==> config.mk <==
export PLATFORM = asap7
export DESIGN_NAME = bitplane_sequencer
export DESIGN_NICKNAME = d
export VERILOG_FILES = /design/src/rtl/params_pkg.sv /design/src/rtl/bitplane_sequencer.sv
export SDC_FILE = /design/constraint.sdc
export NUM_CORES = 1
export LEC_CHECK = 0
export BUFFER_PORTS_ARGS = -buffer_cell BUFx2_ASAP7_75t_R
export CORE_AREA = 1 1 8.5 8.7
export CORNER = BC
export DETAILED_ROUTE_END_ITERATION = 8
export DIE_AREA = 0 0 9.5 9.7
export PLACE_DENSITY = 0.7
export SLEW_MARGIN = 20
export SYNTH_ARGS = -nofsm -noshare
export SYNTH_HDL_FRONTEND = slang
export SYNTH_SLANG_ARGS = --single-unit
==> constraint.sdc <==
# times in ps, capacitances in fF
create_clock -name clk_in -period 175 [get_ports clk_in]
set_input_delay 17.5 -clock clk_in [delete_from_list [all_inputs] [get_ports clk_in]]
set_output_delay 17.5 -clock clk_in [all_outputs]
set_load 10 [all_outputs]
==> src/rtl/params_pkg.sv <==
// ---------------------------------------------------------------------------
// params_pkg
// Shared display-pipeline constants used as parameter defaults by the
// sequencing and timing blocks.
//   BRIGHTNESS_LEVELS : number of binary-weighted bit planes per row
// ---------------------------------------------------------------------------
package params_pkg;
  localparam int BRIGHTNESS_LEVELS = 8;
endpackage

==> src/rtl/bitplane_sequencer.sv <==
// ---------------------------------------------------------------------------
// bitplane_sequencer
// Walks a LED matrix through every (row, bit plane) pair.  For each pair it
// asks the column shifter to load the plane, waits until the previous OE
// window has closed, pulses row_latch to transfer the shifted data to the
// display, records which row/plane is now shown and then advances to the
// next plane (and the next row after the last plane).  The next shift may
// start while the current display window is still running once that window
// is past its overlap point.
//
// Ports
//   clk_in                 : clock, all state changes on the rising edge
//   reset                  : asynchronous, active-high reset
//   enable                 : run request (looked at only between latches)
//   shift_done             : one-cycle pulse, shifter finished loading
//   output_enable          : display OE window currently running
//   exceeded_overlap_time  : OE window is past its overlap point
//   shift_start            : one-cycle request to load load_mask/load_row
//   load_mask              : one-hot plane being loaded
//   load_row               : row being loaded
//   row_latch              : latch pulse, LATCH_CYCLES clocks wide
//   brightness_mask_active : one-hot plane currently displayed
//   row_address            : row currently displayed
//   frame_start            : one-cycle pulse when row 0 plane 0 is latched
// ---------------------------------------------------------------------------
module bitplane_sequencer #(
  parameter int BRIGHTNESS_LEVELS = params_pkg::BRIGHTNESS_LEVELS,
  parameter int ROW_COUNT         = 16,
  parameter int LATCH_CYCLES      = 2
) (
  input  logic                         clk_in,
  input  logic                         reset,
  input  logic                         enable,
  input  logic                         shift_done,
  input  logic                         output_enable,
  input  logic                         exceeded_overlap_time,
  output logic                         shift_start,
  output logic [BRIGHTNESS_LEVELS-1:0] load_mask,
  output logic [$clog2(ROW_COUNT)-1:0] load_row,
  output logic                         row_latch,
  output logic [BRIGHTNESS_LEVELS-1:0] brightness_mask_active,
  output logic [$clog2(ROW_COUNT)-1:0] row_address,
  output logic                         frame_start
);

  localparam int ROW_W = $clog2(ROW_COUNT);
  localparam int CNT_W = (LATCH_CYCLES > 1) ? $clog2(LATCH_CYCLES) : 1;
  localparam logic [CNT_W-1:0] LATCH_LAST = CNT_W'(LATCH_CYCLES - 1);

  localparam logic [2:0] ST_IDLE         = 3'd0;
  localparam logic [2:0] ST_SHIFT_REQ    = 3'd1;
  localparam logic [2:0] ST_SHIFT_WAIT   = 3'd2;
  localparam logic [2:0] ST_OE_WAIT      = 3'd3;
  localparam logic [2:0] ST_LATCH        = 3'd4;
  localparam logic [2:0] ST_ADVANCE      = 3'd5;
  localparam logic [2:0] ST_OVERLAP_WAIT = 3'd6;

  logic [2:0]                   state_q, state_d;
  logic [CNT_W-1:0]             latch_cnt_q, latch_cnt_d;
  logic                         shift_start_q, shift_start_d;
  logic                         row_latch_q, row_latch_d;
  logic                         frame_start_q, frame_start_d;
  logic [BRIGHTNESS_LEVELS-1:0] load_mask_q, load_mask_d;
  logic [BRIGHTNESS_LEVELS-1:0] active_mask_q, active_mask_d;
  logic [ROW_W-1:0]             load_row_q, load_row_d;
  logic [ROW_W-1:0]             row_addr_q, row_addr_d;
  logic                         enter_latch;

  // Next-state logic.  enable is only consulted in IDLE and OVERLAP_WAIT so a
  // latch that has been started always runs through ADVANCE before stopping.
  always_comb begin
    state_d = state_q;
    case (state_q)
      ST_IDLE:         if (enable) state_d = ST_SHIFT_REQ;
      ST_SHIFT_REQ:    state_d = ST_SHIFT_WAIT;
      ST_SHIFT_WAIT:   if (shift_done) state_d = ST_OE_WAIT;
      ST_OE_WAIT:      if (!output_enable) state_d = ST_LATCH;
      ST_LATCH:        if (latch_cnt_q == LATCH_LAST) state_d = ST_ADVANCE;
      ST_ADVANCE:      state_d = ST_OVERLAP_WAIT;
      ST_OVERLAP_WAIT: begin
        if (!enable) begin
          state_d = ST_IDLE;
        end else if (!output_enable || exceeded_overlap_time) begin
          state_d = ST_SHIFT_REQ;
        end
      end
      default:         state_d = ST_IDLE;
    endcase
  end

  // Output and datapath next values.  Pulse outputs are computed from the
  // state being entered so that, once registered, they line up with that
  // state.  The displayed row/plane is captured on the way into LATCH, and
  // the rotate naturally wraps the top plane back to bit 0.
  always_comb begin
    enter_latch   = (state_q == ST_OE_WAIT) && (state_d == ST_LATCH);
    shift_start_d = (state_d == ST_SHIFT_REQ);
    row_latch_d   = (state_d == ST_LATCH);
    frame_start_d = enter_latch && (load_row_q == '0) && load_mask_q[0];
    latch_cnt_d   = '0;
    if ((state_q == ST_LATCH) && (state_d == ST_LATCH)) begin
      latch_cnt_d = latch_cnt_q + CNT_W'(1);
    end
    active_mask_d = enter_latch ? load_mask_q : active_mask_q;
    row_addr_d    = enter_latch ? load_row_q : row_addr_q;
    load_mask_d   = load_mask_q;
    load_row_d    = load_row_q;
    if (state_q == ST_ADVANCE) begin
      load_mask_d = {load_mask_q[BRIGHTNESS_LEVELS-2:0], load_mask_q[BRIGHTNESS_LEVELS-1]};
      if (load_mask_q[BRIGHTNESS_LEVELS-1]) begin
        load_row_d = load_row_q + ROW_W'(1);
      end
    end
  end

  // State registers; reset drops everything back to row 0 plane 0 at once,
  // even in the middle of a latch pulse.
  always_ff @(posedge clk_in or posedge reset) begin
    if (reset) begin
      state_q       <= ST_IDLE;
      latch_cnt_q   <= '0;
      shift_start_q <= 1'b0;
      row_latch_q   <= 1'b0;
      frame_start_q <= 1'b0;
      load_mask_q   <= BRIGHTNESS_LEVELS'(1);
      active_mask_q <= BRIGHTNESS_LEVELS'(1);
      load_row_q    <= '0;
      row_addr_q    <= '0;
    end else begin
      state_q       <= state_d;
      latch_cnt_q   <= latch_cnt_d;
      shift_start_q <= shift_start_d;
      row_latch_q   <= row_latch_d;
      frame_start_q <= frame_start_d;
      load_mask_q   <= load_mask_d;
      active_mask_q <= active_mask_d;
      load_row_q    <= load_row_d;
      row_addr_q    <= row_addr_d;
    end
  end

  assign shift_start            = shift_start_q;
  assign load_mask              = load_mask_q;
  assign load_row               = load_row_q;
  assign row_latch              = row_latch_q;
  assign brightness_mask_active = active_mask_q;
  assign row_address            = row_addr_q;
  assign frame_start            = frame_start_q;

endmodule

==> asap7_excerpts/config.mk <==
# Some lines of asap7/config.mk
# A value set with ?= is a default, which the design's own settings replace.
export DONT_USE_CELLS          = *x1p*_ASAP7* *xp*_ASAP7*
export DONT_USE_CELLS          += SDF* ICG*
export IO_PLACER_H             ?= M4
export IO_PLACER_V             ?= M5
export MIN_ROUTING_LAYER       ?= M2
export MIN_CLK_ROUTING_LAYER   ?= M4
export MAX_ROUTING_LAYER       ?= M7
==> asap7_excerpts/tech.lef <==
# Some lines of asap7/lef/asap7_tech_1x_201209.lef
LAYER M1
  TYPE ROUTING ;
  DIRECTION VERTICAL ;
  PITCH 0.036 ;
  WIDTH 0.018 ;
END M1
LAYER M2
  TYPE ROUTING ;
  DIRECTION HORIZONTAL ;
  WIDTH 0.018 ;
  PITCH 0.045 0.036 ;
END M2
LAYER M3
  TYPE ROUTING ;
  DIRECTION VERTICAL ;
  PITCH 0.036 ;
  WIDTH 0.018 ;
END M3
LAYER M4
  TYPE ROUTING ;
  DIRECTION HORIZONTAL ;
  PITCH 0.048 ;
  WIDTH 0.024 ;
END M4
LAYER M5
  TYPE ROUTING ;
  DIRECTION VERTICAL ;
  PITCH 0.048 ;
  WIDTH 0.024 ;
END M5
LAYER M6
  TYPE ROUTING ;
  DIRECTION HORIZONTAL ;
  PITCH 0.064 ;
  WIDTH 0.032 ;
END M6
LAYER M7
  TYPE ROUTING ;
  DIRECTION VERTICAL ;
  PITCH 0.064 ;
  WIDTH 0.032 ;
  TYPE ROUTING ;
  DIRECTION VERTICAL ;
END M7
# Some lines of asap7/lef/asap7sc7p5t_28_R_1x_220121a.lef
SITE asap7sc7p5t
  CLASS CORE ;
  SIZE 0.054 BY 0.270 ;
END asap7sc7p5t
==> asap7_excerpts/setRC.tcl <==
# Some lines of asap7/setRC.tcl
# Resistance in kohm and capacitance in fF, per um of wire. Final timing uses extracted values instead.
set_layer_rc -layer M2 -resistance 4.62311E-02 -capacitance 1.84542E-01
set_layer_rc -layer M3 -resistance 3.63251E-02 -capacitance 1.53955E-01
set_layer_rc -layer M4 -resistance 2.03083E-02 -capacitance 1.89434E-01
set_layer_rc -layer M5 -resistance 1.93005E-02 -capacitance 1.71593E-01
set_layer_rc -layer M6 -resistance 1.18619E-02 -capacitance 1.76146E-01
set_layer_rc -layer M7 -resistance 1.25311E-02 -capacitance 1.47030E-01
set_wire_rc -signal -resistance 3.23151E-02 -capacitance 1.73323E-01
set_wire_rc -clock -resistance 5.13971E-02 -capacitance 1.44549E-01
==> asap7_excerpts/cells.lib <==
/* Parts of the Liberty data used for synthesis and timing (excerpt, values as in the source). It
   holds, for a selection of cell families, the type with the most total area after synthesis (run
   1). It also covers part of the worst setup path after synthesis (run 1). Delay tables are given
   for some arcs of that path, cut to the rows and columns near its slews and loads. Of an arc's
   conditions, only those that set its delay on the path are kept. Units and nominal conditions, the
   same in each file, are given once. Everything else is left out. */
/* asap7/lib/NLDM/asap7sc7p5t_INVBUF_RVT_FF_nldm_220122.lib.gz */
library (asap7sc7p5t_INVBUF_RVT_FF_nldm_211120) {
  delay_model : table_lookup;
  capacitive_load_unit (1,ff);
  leakage_power_unit : "1pW";
  time_unit : "1ps";
  voltage_unit : "1V";
  nom_temperature : 0;
  nom_voltage : 0.77;
  operating_conditions (PVT_0P77V_0C) {
    process : 1;
    temperature : 0;
    voltage : 0.77;
  }
  lu_table_template (delay_template_7x7_x1) {
    variable_1 : input_net_transition;
    variable_2 : total_output_net_capacitance;
  }
  cell (BUFx12f_ASAP7_75t_R) {
    area : 0.26244;
    pin (Y) {
      direction : output;
      function : "A";
      max_capacitance : 368.64;
      timing () {
        related_pin : "A";
        timing_sense : positive_unate;
        timing_type : combinational;
        cell_fall (delay_template_7x7_x1) {
          index_1 ("10, 20");
          index_2 ("5.76, 11.52, 23.04");
          values ( \
            "13.8548, 15.603, 18.5397", \
            "16.8647, 18.6264, 21.5805" \
          );
        }
      }
    }
    pin (A) {
      direction : input;
      capacitance : 2.60175;
    }
  }
}
/* asap7/lib/NLDM/asap7sc7p5t_OA_RVT_FF_nldm_211120.lib.gz */
library (asap7sc7p5t_OA_RVT_FF_nldm_211120) {
  lu_table_template (delay_template_7x7_x1) {
    variable_1 : input_net_transition;
    variable_2 : total_output_net_capacitance;
  }
  cell (OA21x2_ASAP7_75t_R) {
    area : 0.10206;
    leakage_power () {
      value : 118.393;
    }
    pin (Y) {
      direction : output;
      function : "(A1 * B) + (A2 * B)";
      max_capacitance : 92.16;
      timing () {
        related_pin : "B";
        timing_sense : positive_unate;
        timing_type : combinational;
        when : "(A1 * !A2)";
        cell_rise (delay_template_7x7_x1) {
          index_1 ("10, 20");
          index_2 ("1.44, 2.88");
          values ( \
            "17.1387, 19.688", \
            "18.9316, 21.4773" \
          );
        }
      }
    }
    pin (A1) {
      direction : input;
      capacitance : 0.618357;
    }
    pin (A2) {
      direction : input;
      capacitance : 0.64849;
    }
    pin (B) {
      direction : input;
      capacitance : 0.636321;
    }
  }
}
/* asap7/lib/NLDM/asap7sc7p5t_SIMPLE_RVT_FF_nldm_211120.lib.gz */
library (asap7sc7p5t_SIMPLE_RVT_FF_nldm_250407) {
  lu_table_template (delay_template_7x7) {
    variable_1 : input_net_transition;
    variable_2 : total_output_net_capacitance;
  }
  cell (AND3x1_ASAP7_75t_R) {
    area : 0.08748;
    pin (Y) {
      direction : output;
      function : "(A * B * C)";
      max_capacitance : 46.08;
      timing () {
        related_pin : "C";
        timing_sense : positive_unate;
        timing_type : combinational;
        cell_fall (delay_template_7x7) {
          index_1 ("10, 20");
          index_2 ("0.72, 1.44");
          values ( \
            "13.1027, 15.0537", \
            "15.9746, 17.9579" \
          );
        }
      }
    }
    pin (A) {
      direction : input;
      capacitance : 0.653322;
    }
    pin (B) {
      direction : input;
      capacitance : 0.612447;
    }
    pin (C) {
      direction : input;
      capacitance : 0.645417;
    }
  }
  cell (NAND2x1_ASAP7_75t_R) {
    area : 0.08748;
    cell_leakage_power : 73.0228;
    leakage_power () {
      value : 73.0228;
    }
    pin (Y) {
      direction : output;
      function : "(!A) + (!B)";
      max_capacitance : 46.08;
      timing () {
        related_pin : "B";
        timing_sense : negative_unate;
        timing_type : combinational;
        cell_rise (delay_template_7x7) {
          index_1 ("5, 10");
          index_2 ("0.72, 1.44");
          values ( \
            "6.22961, 8.31209", \
            "7.80387, 9.91639" \
          );
        }
      }
    }
    pin (A) {
      direction : input;
      capacitance : 1.07898;
    }
    pin (B) {
      direction : input;
      capacitance : 1.08055;
    }
  }
  cell (NOR2x1_ASAP7_75t_R) {
    area : 0.08748;
    pin (Y) {
      direction : output;
      function : "(!A * !B)";
      max_capacitance : 46.08;
      timing () {
        related_pin : "A";
        timing_sense : negative_unate;
        timing_type : combinational;
        cell_fall (delay_template_7x7) {
          index_1 ("10, 20, 40");
          index_2 ("1.44, 2.88");
          values ( \
            "10.2766, 13.7406", \
            "13.0528, 16.8839", \
            "16.8677, 21.8466" \
          );
        }
      }
    }
    pin (A) {
      direction : input;
      capacitance : 1.08944;
    }
    pin (B) {
      direction : input;
      capacitance : 1.10419;
    }
  }
}
/* asap7/lib/NLDM/asap7sc7p5t_SEQ_RVT_FF_nldm_220123.lib */
library (asap7sc7p5t_SEQ_RVT_FF_nldm_220123) {
  lu_table_template (delay_template_7x7) {
    variable_1 : input_net_transition;
    variable_2 : total_output_net_capacitance;
  }
  cell (DFFASRHQNx1_ASAP7_75t_R) {
    area : 0.37908;
    leakage_power () {
      value : 190.671;
    }
    pin (QN) {
      direction : output;
      function : "IQN";
      max_capacitance : 46.08;
      timing () {
        related_pin : "CLK";
        timing_sense : non_unate;
        timing_type : rising_edge;
        cell_rise (delay_template_7x7) {
          index_1 ("5, 10");
          index_2 ("1.44, 2.88, 5.76");
          values ( \
            "40.4758, 46.3054, 55.9834", \
            "42.001, 47.8334, 57.5094" \
          );
        }
      }
    }
    pin (CLK) {
      direction : input;
      capacitance : 0.503152;
    }
    pin (D) {
      direction : input;
      capacitance : 0.623429;
    }
    pin (RESETN) {
      direction : input;
      capacitance : 0.802909;
    }
    pin (SETN) {
      direction : input;
      capacitance : 1.16446;
    }
    ff (IQN,IQNN) {
      clear : "!SETN";
      clocked_on : "CLK";
      next_state : "!D";
      preset : "!RESETN";
    }
  }
}
After elaboration in Yosys (flattened, before gate mapping)
Index checks and enable logic that the tools add are counted.

Add/sub/neg operators: 2. Multipliers: 0. Divide/modulo/power cells: 0. Magnitude comparators: 0. Equal/unequal tests: 8. Shifts and indexed selects: 0. Muxes and demuxes: 8. Bitwise logic cells: 0. Reduce and logical (&&, ||, !) cells: 9.

Operators with widths (count): $pmux 3 s7 (1); $mux 3 (6); $eq 3x3->1 const B (4); $eq 3x1->1 const B (2); $eq 3x2->1 const B (2); $add 4x1->4 const B (1); $logic_and 1x1->1 (4); $logic_not 4->1 (1); $logic_not 3->1 (1); $reduce_and 2->1 (1); $add 1x1->1 const B (1); $logic_not 1->1 (1); $logic_or 1x1->1 (1); $mux 1 (1).

Register bits: 31. Bits in latches: 0. RAM bits: 0. Memory bits (read-only): 0. Input port bits: 6. Output and inout port bits: 27. Logic and storage cells: 36. Memories: 0.

Depth between registers and ports, before layout
Gate-level depths: netlist (run 1).

Depth in word-level cells: 9. Depth in mapped cells: 6. Depth with buffers taken out: 4.

Worst setup path after synthesis (run 1)
OpenSTA, ideal clock, no wires.

Path type: reg2reg. Start: reg state_q[0]. End: reg active_mask_q[0] (netlist: brightness_mask_active[0]). Setup time: 14.8 ps. Data arrival time: 142.3 ps. Data required time: 160.2 ps. Setup slack: 18.0 ps. Cell stages (with the launch flop): 7. Buffers on the path: 2. Period minus slack after synthesis: 157.0 ps. Cells stage by stage: DFFASRHQNx1 NOR2x1 AND3x1 BUFx6f BUFx12f NAND2x1 OA21x2.

Word-level cells in the longest chain between the ends: 5. Elaborated cells between the ends (all ways): 16. Classes of those cells: 7 x eq/ne; 7 x mux; 2 x reduce/logical.

Ends and longest elaborated chain: start: declaration (line bitplane_sequencer.sv:58) `logic [2:0] state_q, state_d;`; start signal: assignment (line bitplane_sequencer.sv:130) `state_q <= state_d;`; $mux 3 (line bitplane_sequencer.sv:83) `end else if (!output_enable || exceeded_overlap_time) begin`; $mux 3 (line bitplane_sequencer.sv:81) `if (!enable) begin`; $pmux 3 s7 (line bitplane_sequencer.sv:73) `case (state_q)`; $eq 3x3->1 (line bitplane_sequencer.sv:96) `enter_latch = (state_q == ST_OE_WAIT) && (state_d == ST_LATCH);`; $logic_and 1x1->1 (*) (line bitplane_sequencer.sv:96); end signal: assignment (line bitplane_sequencer.sv:136) `active_mask_q <= active_mask_d;`; end: declaration (line bitplane_sequencer.sv:64) `logic [BRIGHTNESS_LEVELS-1:0] active_mask_q, active_mask_d;`.

Every way passes the cells marked *; elsewhere a longest branch is shown, timed or not. A chain may end at the register's enable or synchronous reset.

Worst setup path in the final report (run 1)
Start: reg load_mask_q[7] (netlist: load_mask[7]). End: out load_mask[7].

RTL lines: start: declaration (line bitplane_sequencer.sv:63) `logic [BRIGHTNESS_LEVELS-1:0] load_mask_q, load_mask_d;`; start signal: assignment (line bitplane_sequencer.sv:135) `load_mask_q <= load_mask_d;`; end: declaration (line bitplane_sequencer.sv:38) `output logic [BRIGHTNESS_LEVELS-1:0] load_mask,`.

No word-level cell between the ends.

Use of the excerpt's cells after synthesis (run 1)
Cells by type: DFFASRHQNx1 (count 31, area 11.751 um^2); OA21x2 (count 21, area 2.143 um^2); NAND2x1 (count 20, area 1.750 um^2); AND3x1 (count 4, area 0.350 um^2); BUFx12f (count 1, area 0.262 um^2); NOR2x1 (count 3, area 0.262 um^2); types not in the excerpt (19) (count 63, area 4.826 um^2); all cells (count 143, area 21.345 um^2).

Slew, load and delay along the worst setup path after synthesis (run 1)
OpenSTA, ideal clock, no wires.

Path type: reg2reg. Launch clock arrival: 0.0 ps.

Arc by arc: DFFASRHQNx1 (pins CLK -> QN, edge in and out rise -> rise, input slew 0.0 ps, load capacitance 4.67 fF, cell delay 50.8 ps); NOR2x1 (pins A -> Y, edge in and out rise -> fall, input slew 37.7 ps, load capacitance 1.74 fF, cell delay 17.4 ps); AND3x1 (pins C -> Y, edge in and out fall -> fall, input slew 19.5 ps, load capacitance 1.33 fF, cell delay 17.5 ps); BUFx6f (pins A -> Y, edge in and out fall -> fall, input slew 9.5 ps, load capacitance 11.26 fF, cell delay 17.4 ps); BUFx12f (pins A -> Y, edge in and out fall -> fall, input slew 13.0 ps, load capacitance 9.02 fF, cell delay 15.7 ps); NAND2x1 (pins B -> Y, edge in and out fall -> rise, input slew 8.2 ps, load capacitance 0.64 fF, cell delay 7.0 ps); OA21x2 (pins B -> Y, edge in and out rise -> rise, input slew 13.7 ps, load capacitance 0.62 fF, cell delay 16.4 ps).

Data arrival time: 142.3 ps. Data required time: 160.2 ps. Setup slack: 18.0 ps.

==> summary.md, run 1 <==
| Metric | Value |
|---|---|
| Status | `finished, final reports clean` |
| M3 routed wirelength | `160 um` |
| Buffer cell driving the clock tree root | `BUFx2_ASAP7_75t_R` |
| Netlist Area Pre-Place | `21.3 um^2` |
| Wire length on M2 | `126 um` |
| Die width | `9.50 um` |
| Pleak | `12.6 nW` |
| Amount of wire on M4 after detailed routing | `31 um` |
| Worst setup path category | `flop to output pin` |
| Detailed-route wire length per cell | `1.25 um` |
| Worst-path maximum fanout | `6` |
| Number of core rows | `28` |
| Sequential power share | `32.7%` |
| Cell internal power dissipation | `0.841 mW` |
| M4 usage | `2.66%` |
| Final wirelength | `338 um` |
| Buffers plus inverters on the worst setup path | `2` |
| Tightest Pin Transition | `68.7 ps` |
| Power per unit of standard cell area | `59000 nW/um^2` |
| Yosys cell types | `25` |
| Via count of the first global-routing pass | `1210` |
| Fmax | `6160 MHz` |
| Critical path's largest stage delay | `59 ps` |
| Flip-flop cell with the highest count after synthesis | `DFFASRHQNx1_ASAP7_75t_R` |
| Aggregate negative setup slack | `0 ps` |
| Detailed placer's ending HPWL | `268 um` |
| Resize count post-CTS | `0` |
| Final Instance Count excl. Fillers | `270` |
| Bufs on Longest Clock Path | `2` |
| Drt drc | `0` |
| Post-Place Cells | `262` |
| Total count of max-transition violations in the final report | `0` |
| Worst max-slew margin expressed relative to the limit | `78.5%` |
| Hold Fails Final Rpt | `0` |
| Yosys warning total | `1` |
| Reg-to-reg endpoint | `frame_start` |
| Post-Syn Area per Cell | `0.149 um^2` |
| Unrepaired setup endpoints after global routing | `false` |
| Share of synthesized registers carrying an async set or reset | `100%` |
| DP Worst Slack | `17.0 ps` |
| Combined global-route utilization of all metal layers | `4.85%` |
| Clock tree skew after final layout | `2.91 ps` |
| Slowest library cell on the worst path | `DFFASRHQNx1_ASAP7_75t_R` |
| M2 routing resource usage after global routing | `10.1%` |
| Clock transition at path regs | `21 ps` |
| H-Tree Depth | `2` |
| Share of the cycle needed by the critical path after routing | `92.7%` |
| Total of flip-flops plus latches after synthesis | `31` |
| Starting Density | `37.9%` |
| Y dimension of the die | `9.70 um` |
| Net Sw Power | `0.765 mW` |
| Max IR drop VDD | `9.30 mV` |
| Starting DRC count in detailed routing | `21` |
| Area growth from synthesis to layout | `27.5%` |
| Power share of the combinational group | `55.5%` |
| Most used routing layer in global routing | `M2` |
| FF-to-FF Start | `state_q[1]` |
| Number of primary I/O pins | `33` |
| Die area | `92.2 um^2` |
| Clk network pwr share | `11.8%` |
| Startpoint kind of the worst setup timing path | `flop` |
| Final estimated routing congestion in global placement | `0.482` |
| Gate Count Post-Synth | `143` |
| Total vias in the final route | `1330` |
| Cell breakdown of the critical path | `INVx1 -> BUFx2` |
| Antenna Violating Nets Remaining | `0` |
| Source-to-sink clock delay at the later pin of the worst-skew pair | `36 ps` |
| Buffers on Ports | `32` |
| Count of final setup violators | `0` |
| Number of clock buffers inserted by TritonCTS | `5` |
| Reg-to-reg slack, setup | `14 ps` |
| M3 track demand over resource in global routing | `8.70%` |
| Data arrival time at the worst-slack endpoint | `145 ps` |
| Commonest cells after routing, fill and taps aside | `BUFx2_ASAP7_75t_R, INVx1_ASAP7_75t_R, DFFASRHQNx1_ASAP7_75t_R, TIEHIx1_ASAP7_75t_R, OA21x2_ASAP7_75t_R` |
| Total global routing overflow | `0` |
| Vias per inst | `4.93` |
| Cell family contributing the most delay on the critical path | `flip-flops` |
| Number of max-cap violations | `0` |
| # nets final | `220` |
| Wire length of the first global-routing pass | `556 um` |
| Sequential-to-total area share from yosys stat | `55.1%` |
| Class of the tightest hold or removal check | `primary input to async pin` |
| Required time of the critical path | `158 ps` |
| Most common cell after layout, fill and taps aside | `BUFx2_ASAP7_75t_R` |
| Setup bufs post-CTS | `0` |
| Detailed Routing Iterations Pass 1 | `2` |
| Antenna Diode Count | `0` |
| Core area | `56.3 um^2` |
| Share of total power consumed by net switching | `47.7%` |
| Kind of capture point of the worst setup path | `output pin` |
| Final Hold Slack | `4.08 ps` |
| Count of cells along the worst register-to-register path | `4` |
| CTS tree | `built` |
| Pin count of the biggest net entering global routing | `19` |
| Final setup margin | `12.7 ps` |
| Number of clock sinks seen by CTS | `31` |
| Proportion of layout cells with a drive suffix above 1 | `36.9%` |
| Final critical-path required period | `162 ps` |
-- worst max-delay path by stage --
stage | startpoint | to | slack [ps] | cells past startpoint
after floorplan | state_q[0] | brightness_mask_active[0] | 18 | 6
after global routing | load_mask[7] | load_mask[7] | 6 | 2
after global placement | state_q[1] | frame_start | 19 | 4
after detailed placement | state_q[1] | frame_start | 17 | 4
final | load_mask[7] | load_mask[7] | 13 | 2
after CTS | load_mask[7] | load_mask[7] | 11 | 2
-- final cells by class --
cell class              count  area [um^2]
inverters                  34         1.53
fillers                   312         29.1
flip-flops and latches     31         11.8
clock buffers               7        0.773
multi-input cells          71         7.09
repair buffers             40         3.08
tie cells                  31         1.36
well taps                  56         1.63
-- worst min-delay path: cells and delay by family --
kind	cells	cell delay (ps)
buffers and inverters	3	49
-- synthesized netlist by cell type (2+ instances only) --
master / number / area, um^2
AND3x1_ASAP7_75t_R: 4 / 0.350
OR3x1_ASAP7_75t_R: 2 / 0.175
DFFASRHQNx1_ASAP7_75t_R: 31 / 11.8
NAND2x1_ASAP7_75t_R: 20 / 1.75
AND2x2_ASAP7_75t_R: 4 / 0.350
OA211x2_ASAP7_75t_R: 2 / 0.233
OA21x2_ASAP7_75t_R: 21 / 2.14
AND4x1_ASAP7_75t_R: 2 / 0.204
BUFx6f_ASAP7_75t_R: 3 / 0.437
INVx1_ASAP7_75t_R: 32 / 1.40
NOR2x1_ASAP7_75t_R: 3 / 0.262
XNOR2x1_ASAP7_75t_R: 2 / 0.350
AO21x1_ASAP7_75t_R: 4 / 0.350
BUFx4f_ASAP7_75t_R: 2 / 0.233
-- logic make-up after synthesis --
kind of cell | Yosys count | synth area share [%]
simple gates | 40 | 17.5
buf+inv | 40 | 11.5
flops | 31 | 55.1
compound gates | 28 | 13.3
xor+xnor | 3 | 2.39
other cells | 1 | 0.205
-- power groups by stage --
stage          clock, mW  sequential (mW)  combinational [mW]
3_5_place_dp           0            0.534               0.896
5_1_grt            0.200            0.534               0.921
2_1_floorplan          0            0.527               0.756
3_3_place_gp           0            0.532               0.893
6_report           0.189            0.525               0.891
4_1_cts            0.192            0.526               0.898
-- layer usage --
metal  part of all wire (%)  vias to the layer above
M2                       37                      714
M5                      5.6                        0
M3                       47                       54
M7                        0                        -
M1                        -                      541
M6                        0                        0
M4                      9.2                       21
-- registers in the layout, summed over array words and instances (netlist names) --
register and flops:
load_mask 8, brightness_mask_active 8, state_q 3, load_row 4, row_latch 1, shift_start 1
frame_start 1, row_address 4, latch_cnt_q 1
-- through the flow --
stage | power, mW | instance area [um^2] | util, %
global placement | 1.43 | 26.4 | 46.8
floorplan | 1.28 | 22.7 | -
detailed placement | 1.43 | 26.4 | 46.8
global route | 1.65 | 27.2 | 48.3
finish | 1.61 | 27.2 | 48.3
CTS | 1.62 | 27.2 | 48.3
-- what timing repair did --
action,CTS,global route
setup endpoints to repair,0,0
hold buffers,1,0
hold endpoints to repair,8,0
Note: power is estimated with default switching activity, not from simulation.
==> run 2, diff against run 1 <==
CORE_AREA = 1 1 7.4 7.6   (was 1 1 8.5 8.7)
DIE_AREA = 0 0 8.4 8.6   (was 0 0 9.5 9.7)
PLACE_DENSITY = 0.87   (was 0.7)
==> summary.md, run 2 (synthesis gave the netlist of run 1 again) <==
| Metric | Value |
|---|---|
| Status | `finished, final reports clean (unchanged)` |
| Power per unit of standard cell area | `57900 nW/um^2 (was 59000 nW/um^2)` |
| Die width | `8.40 um (was 9.50 um)` |
| Most common cell after layout, fill and taps aside | `BUFx2_ASAP7_75t_R (unchanged)` |
| # nets final | `218 (was 220)` |
| Total vias in the final route | `1324 (was 1330)` |
| Detailed Routing Iterations Pass 1 | `2 (unchanged)` |
| Worst max-slew margin expressed relative to the limit | `78.5% (about the same)` |
| Total global routing overflow | `0 (unchanged)` |
| CTS tree | `built (unchanged)` |
| Number of max-cap violations | `0 (unchanged)` |
| Unrepaired setup endpoints after global routing | `false (unchanged)` |
| Vias per inst | `5.11 (was 4.93)` |
| Die area | `72.2 um^2 (was 92.2 um^2)` |
| Final Hold Slack | `5.77 ps (was 4.08 ps)` |
| Detailed-route wire length per cell | `1.23 um (was 1.25 um)` |
| Setup bufs post-CTS | `0 (unchanged)` |
| Starting DRC count in detailed routing | `19 (was 21)` |
| Startpoint kind of the worst setup timing path | `flop (unchanged)` |
| Clock tree skew after final layout | `2.83 ps (was 2.91 ps)` |
| Via count of the first global-routing pass | `1303 (was 1210)` |
| Final wirelength | `318 um (was 338 um)` |
| Aggregate negative setup slack | `0 ps (unchanged)` |
| Drt drc | `0 (unchanged)` |
| Bufs on Longest Clock Path | `2 (unchanged)` |
| Fmax | `6170 MHz (was 6160 MHz)` |
| Clock transition at path regs | `19 ps (was 21 ps)` |
| DP Worst Slack | `19.4 ps (was 17.0 ps)` |
| Commonest cells after routing, fill and taps aside | `BUFx2_ASAP7_75t_R, INVx1_ASAP7_75t_R, DFFASRHQNx1_ASAP7_75t_R, TIEHIx1_ASAP7_75t_R, OA21x2_ASAP7_75t_R (unchanged)` |
| Kind of capture point of the worst setup path | `output pin (unchanged)` |
| Max IR drop VDD | `9.72 mV (was 9.30 mV)` |
| Number of core rows | `24 (was 28)` |
| Final critical-path required period | `162 ps (about the same)` |
| Starting Density | `51.7% (was 37.9%)` |
| Combined global-route utilization of all metal layers | `6.14% (was 4.85%)` |
| Buffers on Ports | `32 (unchanged)` |
| Antenna Diode Count | `0 (unchanged)` |
| Number of clock sinks seen by CTS | `31 (unchanged)` |
| Wire length of the first global-routing pass | `547 um (was 556 um)` |
| Pleak | `12.2 nW (was 12.6 nW)` |
| Number of clock buffers inserted by TritonCTS | `5 (unchanged)` |
| Tightest Pin Transition | `68.9 ps (was 68.7 ps)` |
| Detailed placer's ending HPWL | `258 um (was 268 um)` |
| Antenna Violating Nets Remaining | `0 (unchanged)` |
| Worst-path maximum fanout | `6 (unchanged)` |
| Required time of the critical path | `158 ps (about the same)` |
| Worst setup path category | `flop to output pin (unchanged)` |
| Source-to-sink clock delay at the later pin of the worst-skew pair | `36 ps (about the same)` |
| Y dimension of the die | `8.60 um (was 9.70 um)` |
| Data arrival time at the worst-slack endpoint | `144 ps (was 145 ps)` |
| H-Tree Depth | `2 (unchanged)` |
| Wire length on M2 | `110 um (was 126 um)` |
| Share of the cycle needed by the critical path after routing | `92.6% (was 92.7%)` |
| Final setup margin | `13.0 ps (was 12.7 ps)` |
| Hold Fails Final Rpt | `0 (unchanged)` |
| Proportion of layout cells with a drive suffix above 1 | `36.0% (was 36.9%)` |
| Count of final setup violators | `0 (unchanged)` |
| Total power after layout | `1.54 mW (was 1.61 mW)` |
| Core area | `41.3 um^2 (was 56.3 um^2)` |
| Class of the tightest hold or removal check | `primary input to async pin (unchanged)` |
| Number of primary I/O pins | `33 (unchanged)` |
| Pin count of the biggest net entering global routing | `20 (was 19)` |
| Fillers | `247 (was 312)` |
| M3 routed wirelength | `157 um (was 160 um)` |
| Final estimated routing congestion in global placement | `0.492 (was 0.482)` |
| Area growth from synthesis to layout | `24.2% (was 27.5%)` |
| Count of cells along the worst register-to-register path | `5 (was 4)` |
| Buffer cell driving the clock tree root | `BUFx2_ASAP7_75t_R (unchanged)` |
| Total count of max-transition violations in the final report | `0 (unchanged)` |
| Amount of wire on M4 after detailed routing | `33 um (was 31 um)` |
[run 2: cell count changes in the layout (fill, tap and decap cells not counted), sizes merged]
cell / previous run / this run
BUF: 47 / 44
[run 2: per-stage QoR]
| step | cells | utilization [%] | instance area [um^2] |
|---|---|---|---|
| final | 259 | 64.2 | 26.5 |
| after global routing | 259 | 64.2 | 26.5 |
| after detailed placement | 252 | 63.0 | 26.0 |
| after floorplan | 173 | - | 22.7 |
| after global placement | 252 | 63.0 | 26.0 |
| after CTS | 259 | 64.2 | 26.5 |
[run 2: layer usage]
metal  global-route usage, %  vias up  part of all wire [%]
M7                         0        -                     0
M6                         0        0                     0
M5                      3.33        0                   5.3
M4                      3.55       20                    10
M3                      11.3       60                    49
M2                      12.3      708                    35
M1                         -      536                     -
[run 2: final cells by class]
cell class	instances	area (um^2)	share of cell area [%]
sequential	31	11.8	44.3
multi-input combinational	71	7.09	26.7
timing repair buffer	38	2.96	11.2
inverter	34	1.53	5.77
tap	48	1.40	5.28
tie	31	1.36	5.11
clock buffer	6	0.437	1.65
[run 2: worst max-delay path, stage by stage, from the launching register on]
cell and delay, ps:
DFFASRHQNx1_ASAP7_75t_R 59, INVx1_ASAP7_75t_R 18, BUFx2_ASAP7_75t_R 30
[run 2: power breakdown]
group          switching (mW)  internal (mW)
Clock                  0.0810         0.0459
Combinational           0.573          0.304
Sequential              0.102          0.429
[run 2: path summary, 6_finish.rpt]
| kind | start | end | slack, ps |
|---|---|---|---|
| setup / recovery | load_mask[7] | load_mask[7] | 13 |
| hold / removal | reset | brightness_mask_active[1] | 6 |
| setup reg to reg | state_q[0] | brightness_mask_active[2] | 14 |
| hold reg to reg | latch_cnt_q | latch_cnt_q | 47 |
| max in group asynchronous | reset | state_q[2] | 117 |
| min in group clk_in | enable | row_latch | 6 |
[run 2: repair_timing]
| action | CTS | global route |
|---|---|---|
| gates resized for setup | 0 | 0 |
| hold buffers | 1 | 0 |
| hold endpoints to repair | 7 | 0 |
| endpoints found under the setup margin | 0 | 0 |
==> run 3, diff against run 2 <==
ABC_AREA = 1   (was default)
CORE_AREA = 1 1 7.3 7.5   (was 1 1 7.4 7.6)
DIE_AREA = 0 0 8.3 8.5   (was 0 0 8.4 8.6)
GPL_ROUTABILITY_DRIVEN = 1   (was default)
PLACE_DENSITY = 0.92   (was 0.87)
clock period = 201 ps   (was 175 ps; I/O delays follow)
==> summary.md, run 3 <==
| Metric | Value |
|---|---|
| Reg-to-reg slack, setup | `30 ps (was 14 ps)` |
| Ranking of synthesized cells by area | `DFFASRHQNx1_ASAP7_75t_R, NOR2x1_ASAP7_75t_R, INVx1_ASAP7_75t_R (was DFFASRHQNx1_ASAP7_75t_R, OA21x2_ASAP7_75t_R, NAND2x1_ASAP7_75t_R)` |
| Drt drc | `0 (unchanged)` |
| Power per unit of standard cell area | `35300 nW/um^2 (was 57900 nW/um^2)` |
| Total global routing overflow | `0 (unchanged)` |
| Starting Density | `57.1% (was 51.7%)` |
| Most common cell after layout, fill and taps aside | `BUFx2_ASAP7_75t_R (unchanged)` |
| Worst Hold Launch | `shift_done` |
| Final Instance Count excl. Fillers | `269 (was 259)` |
| Number of clock buffers inserted by TritonCTS | `5 (unchanged)` |
| Via count of the first global-routing pass | `1378 (was 1303)` |
| Die area | `70.6 um^2 (was 72.2 um^2)` |
| Clock transition at path regs | `24 ps (was 19 ps)` |
| Data arrival time at the worst-slack endpoint | `195 ps (was 144 ps)` |
| Flip-flop cell with the highest count after synthesis | `DFFASRHQNx1_ASAP7_75t_R (unchanged)` |
| H-Tree Depth | `2 (unchanged)` |
| Kind of capture point of the worst setup path | `flop (was output pin)` |
| Number of buffers inserted by hold repair at cts | `1 (unchanged)` |
| Total of flip-flops plus latches after synthesis | `31 (unchanged)` |
| Area growth from synthesis to layout | `24.7% (was 24.2%)` |
| Final wirelength | `344 um (was 318 um)` |
| Status | `finished, final reports clean (unchanged)` |
| Amount of wire on M4 after detailed routing | `34 um (was 33 um)` |
| Pleak | `12.5 nW (was 12.2 nW)` |
| Ranking of synthesized cells by instance count | `INVx1_ASAP7_75t_R, DFFASRHQNx1_ASAP7_75t_R, NOR2x1_ASAP7_75t_R (was INVx1_ASAP7_75t_R, DFFASRHQNx1_ASAP7_75t_R, OA21x2_ASAP7_75t_R)` |
| Post-Place Cells | `260 (was 252)` |
| Yosys warning total | `1 (unchanged)` |
| Worst max-slew margin expressed relative to the limit | `62.4% (was 78.5%)` |
| Most frequently used cell type in the post-synthesis netlist | `INVx1_ASAP7_75t_R (unchanged)` |
| Area share of the largest cell type after synthesis | `52.9% (was 55.1%)` |
| Worst setup path category | `flop to flop (was flop to output pin)` |
| Number of primary I/O pins | `33 (unchanged)` |
| Resize count post-CTS | `0 (unchanged)` |
| M3 routed wirelength | `166 um (was 157 um)` |
| Class of the tightest hold or removal check | `primary input to flop (was primary input to async pin)` |
| Startpoint kind of the worst setup timing path | `flop (unchanged)` |
| Aggregate negative setup slack | `0 ps (unchanged)` |
| Buffers on Ports | `32 (unchanged)` |
| Wire length of the first global-routing pass | `573 um (was 547 um)` |
| Reg-to-reg endpoint | `state_q[1] (was brightness_mask_active[2])` |
| Max IR drop VDD | `10.2 mV (was 9.72 mV)` |
| Pin count of the biggest net entering global routing | `21 (was 20)` |
| Number of max-cap violations | `0 (unchanged)` |
| Hold Fails Final Rpt | `0 (unchanged)` |
| Bufs on Longest Clock Path | `2 (unchanged)` |
| Total count of max-transition violations in the final report | `0 (unchanged)` |
| Fmax | `5850 MHz` |
| Detailed Routing Iterations Pass 1 | `2 (unchanged)` |
| Combined global-route utilization of all metal layers | `6.62% (was 6.14%)` |
| Count of final setup violators | `0 (unchanged)` |
| Number of clock sinks seen by CTS | `31 (unchanged)` |
| Yosys cell types | `25 (unchanged)` |
| Detailed-route wire length per cell | `1.28 um (was 1.23 um)` |
| Starting DRC count in detailed routing | `37 (was 19)` |
| WHS Path Cells | `4` |
| Vias per inst | `5.26 (was 5.11)` |
| # nets final | `228 (was 218)` |
| Post-Syn Area per Cell | `0.145 um^2 (was 0.149 um^2)` |
| Die width | `8.30 um (was 8.40 um)` |
| Detailed placer's ending HPWL | `268 um (was 258 um)` |
| Final critical-path required period | `171 ps` |
| Buffer cell driving the clock tree root | `BUFx2_ASAP7_75t_R (unchanged)` |
| Share of the cycle needed by the critical path after routing | `85.1%` |
| Final core area utilization | `71.3% (was 64.2%)` |
| FF-to-FF Start | `state_q[0] (unchanged)` |
| DP Worst Slack | `34.4 ps (was 19.4 ps)` |
| Final setup margin | `29.9 ps (was 13.0 ps)` |
| Core area | `38.9 um^2 (was 41.3 um^2)` |
| Clock tree skew after final layout | `3.69 ps (was 2.83 ps)` |
| Proportion of layout cells with a drive suffix above 1 | `27.8% (was 36.0%)` |
| Share of synthesized registers carrying an async set or reset | `100% (unchanged)` |
| Antenna Diode Count | `0 (unchanged)` |
| Setup bufs post-CTS | `0 (unchanged)` |
| Total vias in the final route | `1415 (was 1324)` |
| End point of the worst hold path | `row_latch` |
| Gate Count Post-Synth | `153 (was 143)` |
| CTS tree | `built (unchanged)` |
| Antenna Violating Nets Remaining | `0 (unchanged)` |
| Total power after layout | `0.979 mW (was 1.54 mW)` |
| Y dimension of the die | `8.50 um (was 8.60 um)` |
| Final estimated routing congestion in global placement | `0.471 (was 0.492)` |
| Source-to-sink clock delay at the later pin of the worst-skew pair | `38 ps (was 36 ps)` |
| Wire length on M2 | `123 um (was 110 um)` |
| Worst-path maximum fanout | `4 (was 6)` |
| Commonest cells after routing, fill and taps aside | `BUFx2_ASAP7_75t_R, INVx1_ASAP7_75t_R, DFFASRHQNx1_ASAP7_75t_R, TIEHIx1_ASAP7_75t_R, NOR2x1_ASAP7_75t_R (was BUFx2_ASAP7_75t_R, INVx1_ASAP7_75t_R, DFFASRHQNx1_ASAP7_75t_R, TIEHIx1_ASAP7_75t_R, OA21x2_ASAP7_75t_R)` |
| Number of core rows | `23 (was 24)` |
| Unrepaired setup endpoints after global routing | `false (unchanged)` |
| Netlist Area Pre-Place | `22.2 um^2 (was 21.3 um^2)` |
| Sequential-to-total area share from yosys stat | `52.9% (was 55.1%)` |
| Library cell occupying the most area in the post-synthesis netlist | `DFFASRHQNx1_ASAP7_75t_R (unchanged)` |
| Count of cells along the worst register-to-register path | `5 (unchanged)` |
| Tightest Pin Transition | `120 ps (was 68.9 ps)` |
| Required time of the critical path | `225 ps (was 158 ps)` |
==> run 3: where the power goes <==
part / internal, mW / switching, mW
clock: 0.0918 / 0.0833
combinational: 0.158 / 0.322
sequential: 0.262 / 0.0618
==> run 3: worst max path at each step <==
stage | depth (start not counted) | slack [ps] | to | from
finish | 5 | 30 | state_q[1] | state_q[0]
global route | 5 | 26 | state_q[1] | state_q[0]
CTS | 5 | 30 | state_q[1] | state_q[0]
detailed placement | 5 | 34 | state_q[1] | state_q[0]
global placement | 5 | 37 | state_q[1] | state_q[0]
floorplan | 5 | 35 | load_row[1] | state_q[0]
==> run 3: per-layer routing <==
| layer | track usage (%) | part of all wire (%) | up-vias |
|---|---|---|---|
| M1 | - | - | 553 |
| M2 | 13.3 | 36 | 760 |
| M3 | 13.1 | 48 | 78 |
| M4 | 3.28 | 9.9 | 24 |
| M5 | 3.07 | 5.8 | 0 |
| M6 | 0 | 0 | 0 |
| M7 | 0 | 0 | - |
==> run 3: cells by family after synthesis <==
family | count (synthesis) | synth area share, %
buf+inv | 42 | 11.1
other cells | 1 | 0.197
xor+xnor | 4 | 3.02
simple gates | 53 | 23.7
compound gates | 22 | 9.12
flops | 31 | 52.9
==> run 3: final cells by class <==
type	instances	area [um^2]
clock buffers	7	0.773
clock inverters	1	0.0729
fillers	213	11.2
inverters	36	1.62
multi-input cells	79	7.96
flip-flops and latches	31	11.8
well taps	46	1.34
tie cells	31	1.36
repair buffers	38	2.84
==> run 3: through the flow <==
stage          hold slack (ps)  instance area (um^2)
4_1_cts                   5.08                  27.7
6_report                  5.00                  27.7
3_3_place_gp              38.5                  26.8
3_5_place_dp              38.3                  26.8
2_1_floorplan             24.5                  23.5
5_1_grt                   5.03                  27.7
==> run 3: worst max-delay path: stages (launching register included) <==
cell	delay, ps
DFFASRHQNx1_ASAP7_75t_R	61
INVx1_ASAP7_75t_R	24
NOR2x1_ASAP7_75t_R	21
INVx1_ASAP7_75t_R	8
OR4x1_ASAP7_75t_R	29
NAND2x1_ASAP7_75t_R	13
